[src/rtl/sysref_align_monitor.sv]
// sysref_align_monitor: measures the SYSREF period, locks onto it, tracks the local phase against
// SYSREF and counts edges that are misaligned or missing. It also issues a one-shot armed sync pulse.
module sysref_align_monitor #(
    parameter int CNT_W      = 16,
    parameter int PERIOD_MIN = 4,
    parameter int LOCK_COUNT = 4,
    parameter int TOL        = 1
) (
    input  logic             pl_clk,
    input  logic             pl_resetn,
    input  logic             sysref_adc,
    input  logic             arm,
    output logic             sysref_edge,
    output logic             sync_pulse,
    output logic             armed,
    output logic             locked,
    output logic [CNT_W-1:0] period,
    output logic [CNT_W-1:0] lmfc_cnt,
    output logic [7:0]       err_cnt
);
    localparam int MW = $clog2(LOCK_COUNT + 1);
    localparam logic [CNT_W-1:0] ONES  = '1;
    localparam logic [CNT_W-1:0] ONE   = CNT_W'(1);
    localparam logic [CNT_W-1:0] TOL_W = CNT_W'(TOL);
    localparam logic [CNT_W-1:0] PMIN  = CNT_W'(PERIOD_MIN);
    localparam logic [MW-1:0]    LC    = MW'(LOCK_COUNT);

    typedef enum logic [1:0] {IDLE, MEASURE, LOCKED} state_t;

    state_t           state, state_n;
    logic             sysref_d, rise, valid, near_ref, aligned, overdue, fire, inc_err, armed_n;
    logic [CNT_W-1:0] pcnt, ref_p, ref_n, period_n, lmfc_n, d_ref, d_per;
    logic [MW-1:0]    match_cnt, match_n;

    assign rise     = sysref_adc & ~sysref_d;
    assign valid    = (pcnt >= PMIN) && (pcnt != ONES);
    assign d_ref    = (pcnt >= ref_p) ? pcnt - ref_p : ref_p - pcnt;
    assign d_per    = (pcnt >= period) ? pcnt - period : period - pcnt;
    assign near_ref = d_ref <= TOL_W;
    assign aligned  = d_per <= TOL_W;
    // widened so period+TOL cannot wrap near the top of the counter range
    assign overdue  = {1'b0, pcnt} > ({1'b0, period} + {1'b0, TOL_W});

    always_comb begin
        state_n  = state;
        match_n  = match_cnt;
        ref_n    = ref_p;
        period_n = period;
        lmfc_n   = '0;
        fire     = 1'b0;
        inc_err  = 1'b0;
        unique case (state)
            IDLE: begin
                if (rise) begin
                    state_n = MEASURE;
                    match_n = '0;
                end
            end
            MEASURE: begin
                if (rise) begin
                    if (!valid) begin
                        match_n = '0;
                    end else if (match_cnt == '0 || !near_ref) begin
                        ref_n   = pcnt;
                        match_n = MW'(1);
                    end else begin
                        match_n = match_cnt + MW'(1);
                    end
                    if (match_n == LC) begin
                        state_n  = LOCKED;
                        period_n = ref_n;
                    end
                end
            end
            LOCKED: begin
                lmfc_n = (lmfc_cnt + ONE == period) ? '0 : lmfc_cnt + ONE;
                if (rise && aligned) begin
                    lmfc_n = '0;
                    fire   = armed;
                end else if (rise) begin
                    inc_err = 1'b1;
                    state_n = MEASURE;
                    ref_n   = pcnt;
                    match_n = valid ? MW'(1) : '0;
                    lmfc_n  = '0;
                end else if (overdue) begin
                    inc_err = 1'b1;
                    state_n = IDLE;
                    lmfc_n  = '0;
                end
            end
            default: state_n = IDLE;
        endcase
        // a request only survives while lock is held; arm on the firing edge re-arms for the next one
        armed_n = (state == LOCKED) && (state_n == LOCKED) && (arm || (armed && !fire));
    end

    always_ff @(posedge pl_clk or negedge pl_resetn) begin
        if (!pl_resetn) begin
            state       <= IDLE;
            sysref_d    <= 1'b1;
            pcnt        <= '0;
            match_cnt   <= '0;
            ref_p       <= '0;
            period      <= '0;
            lmfc_cnt    <= '0;
            err_cnt     <= '0;
            locked      <= 1'b0;
            armed       <= 1'b0;
            sysref_edge <= 1'b0;
            sync_pulse  <= 1'b0;
        end else begin
            state       <= state_n;
            sysref_d    <= sysref_adc;
            pcnt        <= rise ? ONE : (pcnt == ONES ? pcnt : pcnt + ONE);
            match_cnt   <= match_n;
            ref_p       <= ref_n;
            period      <= period_n;
            lmfc_cnt    <= lmfc_n;
            err_cnt     <= (inc_err && err_cnt != 8'hff) ? err_cnt + 8'd1 : err_cnt;
            locked      <= state_n == LOCKED;
            armed       <= armed_n;
            sysref_edge <= rise;
            sync_pulse  <= fire;
        end
    end
endmodule

[config.mk]
export PLATFORM = asap7
export DESIGN_NAME = sysref_align_monitor
export DESIGN_NICKNAME = d
export VERILOG_FILES = /design/src/rtl/sysref_align_monitor.sv
export SDC_FILE = /design/constraint.sdc
export NUM_CORES = 1
export LEC_CHECK = 0
export ABC_AREA = 0
export BUFFER_PORTS_ARGS = -buffer_cell BUFx4_ASAP7_75t_R
export CAP_MARGIN = 20
export CORE_UTILIZATION = 50
export CORNER = BC
export DETAILED_ROUTE_END_ITERATION = 10
export PLACE_DENSITY = 0.65
export SYNTH_ARGS = -nofsm -noshare
export SYNTH_HDL_FRONTEND = slang
export SYNTH_SLANG_ARGS = --single-unit
[constraint.sdc]
# times in ps, capacitances in fF
create_clock -name pl_clk -period 650 [get_ports pl_clk]
set_input_delay 65 -clock pl_clk [delete_from_list [all_inputs] [get_ports pl_clk]]
set_output_delay 65 -clock pl_clk [all_outputs]
set_load 1 [all_outputs]
==> results of run 1 <==
[stage by stage]
stage	setup slack, ps	utilization	hold WS [ps]	area [sq um]
2_1_floorplan	228.9	-	37.66	130.7
3_3_place_gp	141.5	0.5422	40.43	134.8
3_5_place_dp	135.8	0.5422	40.43	134.8
4_1_cts	131.9	0.5498	18.56	136.7
5_1_grt	109.2	0.5498	17.73	136.7
6_report	119.3	0.5498	19.21	136.7
[synth_stat cells (all sizes together), types with 7 or more instances]
master / count / area, sq um
XOR2: 12 / 1.925
BUF: 52 / 4.228
NAND2: 74 / 6.532
AND2: 76 / 6.648
OA21: 45 / 4.593
AND4: 20 / 2.041
INV: 105 / 4.607
DFFASRHQN: 81 / 30.71
AO221: 12 / 1.750
OA211: 28 / 3.266
AOI211: 10 / 1.750
XNOR2: 83 / 13.40
AOI21: 15 / 1.750
OR2: 20 / 1.750
OR3: 49 / 4.287
AO22: 25 / 3.281
OR5: 7 / 0.8165
AND3: 51 / 4.461
NOR2: 14 / 1.225
AO21: 61 / 5.351
AND5: 11 / 1.283
OAI21: 29 / 3.383
MAJ: 20 / 2.624
AO211: 24 / 5.599
AO32: 14 / 1.633
OR4: 15 / 1.531
[cells by family (layout without fill, tap and decap cells)]
logic type,Yosys count,after routing,synth area share
and+or+nand+nor,348,348,0.2543
xor gates and xnor gates,95,95,0.1205
AOI/OAI and AO/OA,290,290,0.2934
adders and majority gates,20,20,0.02064
buffers and inverters,157,170,0.06947
other,1,81,0.0003439
DFF,81,81,0.2414
[metal layers]
layer | up-vias | track usage | wire length (um)
M7 | - | 0 | 0
M6 | 0 | 0 | 0
M5 | 0 | 0.01454 | 37
M4 | 50 | 0.02390 | 297
M3 | 618 | 0.2228 | 1494
M2 | 5569 | 0.2851 | 1221
M1 | 3634 | - | -
[flip-flops by register name (all words and copies together), names as in the netlist]
name and flops:
armed 1, sysref_d 1, lmfc_cnt 16, locked 1
state 1, pcnt 16, sync_pulse 1, sysref_edge 1
period 16, ref_p 16, match_cnt 3, err_cnt 8
[power groups by stage]
stage	Combinational, mW	Sequential (mW)	Clock [mW]
after CTS	0.612	0.222	0.126
after global placement	0.611	0.226	0
after detailed placement	0.609	0.226	0
final	0.614	0.222	0.125
after global routing	0.637	0.225	0.131
after floorplan	0.584	0.197	0
[final cells by class]
cell class / instances / area [sq um] / share of cell area
clock inverters: 6 / 0.8019 / 0.005866
clock buffers: 10 / 1.094 / 0.007999
well taps: 116 / 3.383 / 0.02474
tie cells: 81 / 3.543 / 0.02592
multi-input cells: 753 / 87.60 / 0.6408
flip-flops and latches: 81 / 30.71 / 0.2246
inverters: 105 / 4.607 / 0.03370
repair buffers: 49 / 4.972 / 0.03637
[path summary, 6_finish.rpt]
| path | from | to | slack [ps] |
|---|---|---|---|
| max | pcnt[8] | ref_p[3] | 119 |
| min | pl_resetn | err_cnt[1] | 19 |
| max reg2reg | pcnt[8] | ref_p[3] | 119 |
| min reg2reg | err_cnt[7] | err_cnt[7] | 41 |
| max in group asynchronous | pl_resetn | ref_p[3] | 552 |
| min in group pl_clk | sysref_adc | sysref_d | 20 |
[placed cells by master, fill, tap and decap left out, types with 28 or more instances in the layout]
cell type | Yosys | routed
OA211x2 | 28 | 28
BUFx4 | 0 | 56
INVx1 | 104 | 104
NAND2x1 | 73 | 73
AND3x1 | 51 | 51
OR3x1 | 49 | 49
AND2x2 | 76 | 76
OAI21x1 | 29 | 29
DFFASRHQNx1 | 81 | 81
OA21x2 | 45 | 45
AO21x1 | 60 | 60
XNOR2x2 | 77 | 77
TIEHIx1 | 1 | 81
==> impl_metrics.json, run 1 <==
{
  "skew_ps": 4.780,
  "switching_power_mw": 0.4358,
  "rsz0062_at_grt": "false",
  "ioPinCount": 48,
  "nFillCells": 1350,
  "clock-sinks": 81,
  "yosysWarnings": 1,
  "drtAntennaViolNets": 0,
  "max_freq_mhz": 1884,
  "cpLargestDelayFamily": "compound AO/OA/AOI/OAI gates",
  "cp.arrival_ps": 576,
  "first_iter_violations": 251,
  "clk_pin_slew_ps": 25,
  "path_depth": 12,
  "wl_per_cell_um": 2.539,
  "min_path_type": "in2async",
  "crit_path_max_fanout": 17,
  "ir_worst_vdd_mv": 3.847,
  "dieHeight_um": 17.95,
  "via_per_inst": 8.219,
  "post-route-min-period_ps": 530.7,
  "slowest_stage": "DFFASRHQNx1",
  "synth_cell_types": 44,
  "overflow": 0,
  "slew_headroom": 0.2827,
  "track_usage": 0.1123,
  "fin_nets": 1084,
  "area_growth_pct": 7.486,
  "grt_pass1_wl_um": 4638,
  "p_leak_nw": 85.50,
  "ctsHtreeMaxLevel": 3,
  "postSynthCellCount": 992,
  "drt-pass1-iter-count": 4,
  "die_area_sq_um": 322.1,
  "path_class": "reg2reg",
  "start_util": 0.5116,
  "finalMaxSlewViolations": 0,
  "antenna_cells": 0,
  "worstPathRequired_ps": 695,
  "switching_share": 0.4529,
  "cts_hold_buf": 0,
  "postCtsSetupRepairBufs": 0,
  "drt_wl_total_um": 3049,
  "die_w_um": 17.95,
  "power_mw": 0.9622,
  "tritoncts": "built",
  "hold_viol": 0,
  "worstSetupStartpointType": "flip-flop",
  "fin_crit_sh": 0.8164,
  "status": "finished, final reports clean",
  "clkPwrFrac": 0.130,
  "fp-row-count": 58,
  "drcViolationCount": 0,
  "grt_start_max_net_pins": 82,
  "placed_cells": 1185,
  "worst-path-buf-inv": 1,
  "clkLatencyLatePin_ps": 52,
  "worstPathCellList": "INVx1 -> AO22x1 -> AO32x1 -> AO22x1 -> AO21x2 -> AO221x1 -> AND4x1 -> AND5x1 -> AND5x1 -> OA21x2 -> AOI21x1 -> OA21x2",
  "r2r_cells": 12,
  "slowest_delay_ps": 80,
  "cts-buffers-inserted": 9,
  "power_frac_seq": 0.231,
  "drive_above_1_share": 0.3521,
  "avgSynthCellArea_sq_um": 0.1282,
  "post_cts_resized": 0,
  "tns_ps": 0,
  "clockBufferDepth": 2,
  "gp_congestion": 0.5913,
  "syn_area_sq_um": 127.2,
  "worst_pin_slew_ps": 229.5,
  "root_buffer": "BUFx4",
  "power_density_mw_per_mm2": 7039,
  "synth_flop_cell": "DFFASRHQNx1",
  "stdcell_count": 1201,
  "synth_seq_cells": 81,
  "worstSetupEndpointType": "flip-flop",
  "detailed_place_hpwl_um": 2365,
  "coreArea_sq_um": 248.6,
  "grt_pass1_vias": 8432,
  "async_flop_share": 1.000,
  "setup_viol": 0,
  "maxCapViolCount": 0,
  "synth-seq-area-share": 0.2414,
  "combinationalPowerShare": 0.639,
  "vias": 9871,
  "port_buffers": 47,
  "intPower_mw": 0.5264
}
(Power assumes the default switching activity.)
==> inputs of run 2 (changes only) <==
==> constraint.sdc (replaced) <==
# times in ps, capacitances in fF
create_clock -name pl_clk -period 530 [get_ports pl_clk]
set_input_delay 53 -clock pl_clk [delete_from_list [all_inputs] [get_ports pl_clk]]
set_output_delay 53 -clock pl_clk [all_outputs]
set_load 1 [all_outputs]
==> impl_metrics.json, run 2 (synthesized netlist as in run 1, its figures left out) <==
{
  "status": "finished, final reports clean",
  "hold_viol": 0,
  "grtUsagem4": 0.02317,
  "gp_congestion": 0.6088,
  "clkPwrFrac": 0.129,
  "min_path_type": "in2reg",
  "crit_path_max_fanout": 17,
  "vias": 10110,
  "wl_per_cell_um": 2.532,
  "first_iter_violations": 265,
  "area_growth_pct": 9.493,
  "power_density_mw_per_mm2": 8548,
  "drtAntennaViolNets": 0,
  "via_per_inst": 8.242,
  "root_buffer": "BUFx4",
  "grt_util_m2": 0.2899,
  "stdcell_count": 1226,
  "maxCapViolCount": 0,
  "busiest_layer": "M2",
  "dieHeight_um": 17.95,
  "grt_start_max_net_pins": 82,
  "postCtsSetupRepairBufs": 0,
  "clock-sinks": 81,
  "coreArea_sq_um": 248.6,
  "p_leak_nw": 88.61,
  "port_buffers": 47,
  "intPower_mw": 0.6462,
  "skew_ps": 5.116,
  "switching_power_mw": 0.5441,
  "antenna_cells": 0,
  "detailed_place_hpwl_um": 2405,
  "clk_pin_slew_ps": 23,
  "combinationalPowerShare": 0.648,
  "setup_viol": 0,
  "cp.arrival_ps": 534,
  "clkLatencyLatePin_ps": 52,
  "drive_above_1_share": 0.3667,
  "layout_common_cells": "INVx1, DFFASRHQNx1, TIEHIx1",
  "rsz0062_at_grt": "false",
  "track_usage": 0.1147,
  "drt_wl_total_um": 3104,
  "overflow": 0,
  "slew_headroom": 0.3570,
  "power_frac_seq": 0.224,
  "placed_cells": 1210,
  "path_class": "reg2reg",
  "ir_worst_vdd_mv": 5.118,
  "pre_cts_slack_ps": 51.24,
  "worstSetupEndpointType": "flip-flop",
  "start_util": 0.5116,
  "clockBufferDepth": 2,
  "final_common_cell": "INVx1",
  "finalMaxSlewViolations": 0,
  "fin_crit_sh": 0.9206,
  "grt_pass1_wl_um": 4755,
  "drcViolationCount": 0,
  "tns_ps": 0,
  "post-route-min-period_ps": 487.9,
  "setup_ws_ps": 42.11,
  "die_area_sq_um": 322.1,
  "cts-buffers-inserted": 9,
  "rrSetupSlack_ps": 42,
  "die_w_um": 17.95,
  "worstPathRequired_ps": 576,
  "worstSetupStartpointType": "flip-flop",
  "drt-pass1-iter-count": 4,
  "switching_share": 0.4571,
  "post_cts_resized": 0,
  "fp-row-count": 58,
  "nFillCells": 1381,
  "grt_pass1_vias": 8640,
  "cts_hold_buf": 0,
  "max_freq_mhz": 2050,
  "fin_nets": 1109,
  "ioPinCount": 48,
  "worst_pin_slew_ps": 205.8,
  "tritoncts": "built",
  "ctsHtreeMaxLevel": 3,
  "use_m3": 0.2271
}
run 2: cell count changes in the layout (fill, tap and decap cells not counted):
cell and change:
BUFx3 +25, BUFx8 -1, CKINVDCx5p33 +2, INVx3 +1, INVx4 -2
run 2: metrics by stage:
step                        util  power, mW  cell area, sq um  hold slack, ps
after CTS                 0.5601      1.187             139.3           3.288
after global routing      0.5601      1.225             139.3           3.255
final                     0.5601      1.190             139.3           5.697
after detailed placement  0.5510      1.035             137.0           39.76
after global placement    0.5510      1.034             137.0           39.39
after floorplan                -     0.9573             130.7           27.21
run 2: metal layers:
metal / vias up / wire [um] / share of wire
M7: - / 0 / 0
M6: 0 / 0 / 0
M5: 0 / 50 / 0.016
M4: 61 / 315 / 0.10
M3: 690 / 1516 / 0.49
M2: 5666 / 1221 / 0.39
M1: 3688 / - / -
run 2: worst paths after layout:
path,from,to,cells after the start
worst max-delay path,pcnt[4],ref_p[2],12
worst min-delay path,sysref_adc,sysref_d,1
worst max register to register,pcnt[4],ref_p[2],12
worst min register to register,err_cnt[7],err_cnt[7],1
max in group asynchronous,pl_resetn,period[0],1
min in group asynchronous,pl_resetn,err_cnt[1],1
run 2: worst max-delay path: stages, from the launching register on:
cell,delay (ps)
DFFASRHQNx1,73
XNOR2x2,40
AND2x2,19
AO32x1,28
OR3x1,41
AO21x2,45
AO22x1,28
AOI211x1,10
AND5x1,30
AND5x1,37
OA21x2,44
AOI21x1,44
OA21x2,34
run 2: power by group through the flow:
stage | Clock, mW | Sequential, mW | Combinational (mW)
6_report | 0.153 | 0.266 | 0.771
5_1_grt | 0.160 | 0.270 | 0.794
4_1_cts | 0.154 | 0.266 | 0.767
3_5_place_dp | 0 | 0.272 | 0.763
3_3_place_gp | 0 | 0.271 | 0.763
2_1_floorplan | 0 | 0.241 | 0.716
run 2: cell type report:
class | instances | area [sq um] | share of cell area
multi-input combinational | 753 | 87.60 | 0.6290
sequential | 81 | 30.71 | 0.2205
timing repair buffer | 74 | 7.159 | 0.05141
inverter | 105 | 4.607 | 0.03309
tie | 81 | 3.543 | 0.02544
tap | 116 | 3.383 | 0.02429
clock inverter | 7 | 1.341 | 0.009632
clock buffer | 9 | 0.9185 | 0.006596
==> inputs of run 3 (changes only) <==
--- a/config.mk
+++ b/config.mk
@@ -8,10 +8,13 @@
 export ABC_AREA = 0
 export BUFFER_PORTS_ARGS = -buffer_cell BUFx4_ASAP7_75t_R
 export CAP_MARGIN = 20
-export CORE_UTILIZATION = 50
+export CELL_PAD_IN_SITES_DETAIL_PLACEMENT = 0
+export CELL_PAD_IN_SITES_GLOBAL_PLACEMENT = 2
+export CORE_UTILIZATION = 42
 export CORNER = BC
 export DETAILED_ROUTE_END_ITERATION = 10
-export PLACE_DENSITY = 0.65
+export GPL_TIMING_DRIVEN = 0
+export PLACE_DENSITY = 0.8
 export SYNTH_ARGS = -nofsm -noshare
 export SYNTH_HDL_FRONTEND = slang
 export SYNTH_SLANG_ARGS = --single-unit
==> impl_metrics.json, run 3 (synthesized netlist as in run 1, its figures left out) <==
{
  "combinationalPowerShare": 0.670,
  "worst_pin_slew_ps": 225.3,
  "drt-pass1-iter-count": 4,
  "fin_crit_sh": 0.8988,
  "drtAntennaViolNets": 0,
  "max_freq_mhz": 2099,
  "gp_congestion": 0.5997,
  "setup_viol": 0,
  "dieHeight_um": 19.40,
  "tns_ps": 0,
  "finalMaxSlewViolations": 0,
  "area_growth_pct": 11.11,
  "overflow": 0,
  "stdcell_count": 1263,
  "wl_per_cell_um": 2.669,
  "clkLatencyLatePin_ps": 51,
  "multiInputGateArea_sq_um": 87.60,
  "antenna_cells": 0,
  "rsz0062_at_grt": "false",
  "crit_path_max_fanout": 10,
  "via_per_inst": 8.042,
  "drive_above_1_share": 0.3806,
  "path_class": "reg2reg",
  "grt_start_max_net_pins": 82,
  "p_leak_nw": 90.59,
  "drt_wl_total_um": 3371,
  "cts_hold_buf": 0,
  "worstSetupStartpointType": "flip-flop",
  "ioPinCount": 48,
  "root_buffer": "BUFx4",
  "cp.arrival_ps": 522,
  "fp-row-count": 64,
  "coreArea_sq_um": 299.5,
  "switching_power_mw": 0.5463,
  "intPower_mw": 0.6615,
  "final_common_cell": "INVx1",
  "grtUsagem4": 0.02152,
  "placed_cells": 1247,
  "die_area_sq_um": 376.4,
  "min_path_type": "in2reg",
  "post_cts_resized": 0,
  "track_usage": 0.1061,
  "ctsHtreeMaxLevel": 3,
  "rrSetupSlack_ps": 54,
  "nFillCells": 1660,
  "skew_ps": 4.540,
  "hold_ws_ps": 5.585,
  "drcViolationCount": 0,
  "slew_headroom": 0.2959,
  "maxCapViolCount": 0,
  "vias": 10160,
  "detailed_place_hpwl_um": 2660,
  "clock-sinks": 81,
  "tritoncts": "built",
  "pre_cts_slack_ps": 62.99,
  "use_m3": 0.2125,
  "grt_pass1_wl_um": 5047,
  "layout_common_cells": "INVx1, DFFASRHQNx1, TIEHIx1",
  "grt_pass1_vias": 8798,
  "worstSetupEndpointType": "flip-flop",
  "port_buffers": 47,
  "start_util": 0.4246,
  "grt_util_m2": 0.2659,
  "clockBufferDepth": 2,
  "power_frac_seq": 0.199,
  "fin_nets": 1134,
  "seq_area_sq_um": 30.71,
  "power_density_mw_per_mm2": 8548,
  "postLayoutCoreUtil": 0.4718,
  "ir_worst_vdd_mv": 2.279,
  "clk_pin_slew_ps": 23,
  "status": "finished, final reports clean",
  "setup_ws_ps": 53.66,
  "cts-buffers-inserted": 9,
  "first_iter_violations": 224,
  "die_w_um": 19.40,
  "hold_viol": 0,
  "worstPathRequired_ps": 576,
  "clkPwrFrac": 0.130,
  "switching_share": 0.4523,
  "postCtsSetupRepairBufs": 0,
  "busiest_layer": "M2",
  "post-route-min-period_ps": 476.3
}
run 3: final timing paths:
check,startpoint,end,cells past startpoint
worst max register to register,pcnt[13],ref_p[10],17
worst min-delay path,sysref_adc,sysref_d,1
min in group asynchronous,pl_resetn,err_cnt[0],1
max in group asynchronous,pl_resetn,sysref_d,1
worst max-delay path,pcnt[13],ref_p[10],17
worst min register to register,err_cnt[7],err_cnt[7],1
run 3: area by class of cell:
cell class / count / area share
Buffer: 52 / 0.02992
Clock buffer: 10 / 0.007738
Clock inverter: 6 / 0.007119
Inverter: 105 / 0.03260
Multi-Input combinational cell: 753 / 0.6199
Sequential cell: 81 / 0.2173
Tap cell: 128 / 0.02641
Tie cell: 81 / 0.02507
Timing Repair Buffer: 47 / 0.03395
run 3: layer usage:
metal / part of all wire / wire [um]
M7: 0 / 0
M6: 0 / 0
M4: 0.082 / 277
M2: 0.42 / 1416
M3: 0.49 / 1640
M5: 0.011 / 37
run 3: worst max-delay path: stages, from the launching register on:
cell and delay, ps:
DFFASRHQNx1 41, BUFx3 22, INVx1 37, AO22x1 35, AO31x2 18, AO22x1 19
BUFx3 19, AO21x2 30, BUFx6f 21, AO22x1 22, AOI211x1 11, AND5x1 31
AND5x1 41, OA21x2 23, BUFx4f 17, AOI21x1 20, BUFx4f 27, OA21x2 20
run 3: power by group through the flow:
| stage | registers [mW] | clock network (mW) | logic, mW |
|---|---|---|---|
| floorplan | 0.241 | 0 | 0.716 |
| global placement | 0.246 | 0 | 0.805 |
| detailed placement | 0.247 | 0 | 0.803 |
| CTS | 0.241 | 0.159 | 0.806 |
| global route | 0.244 | 0.165 | 0.842 |
| finish | 0.241 | 0.157 | 0.810 |
run 3: stage by stage:
step	total power [mW]	cell area [sq um]
6_report	1.208	141.3
5_1_grt	1.250	141.3
4_1_cts	1.206	141.3
3_5_place_dp	1.050	139.2
3_3_place_gp	1.051	139.2
2_1_floorplan	0.9573	130.7
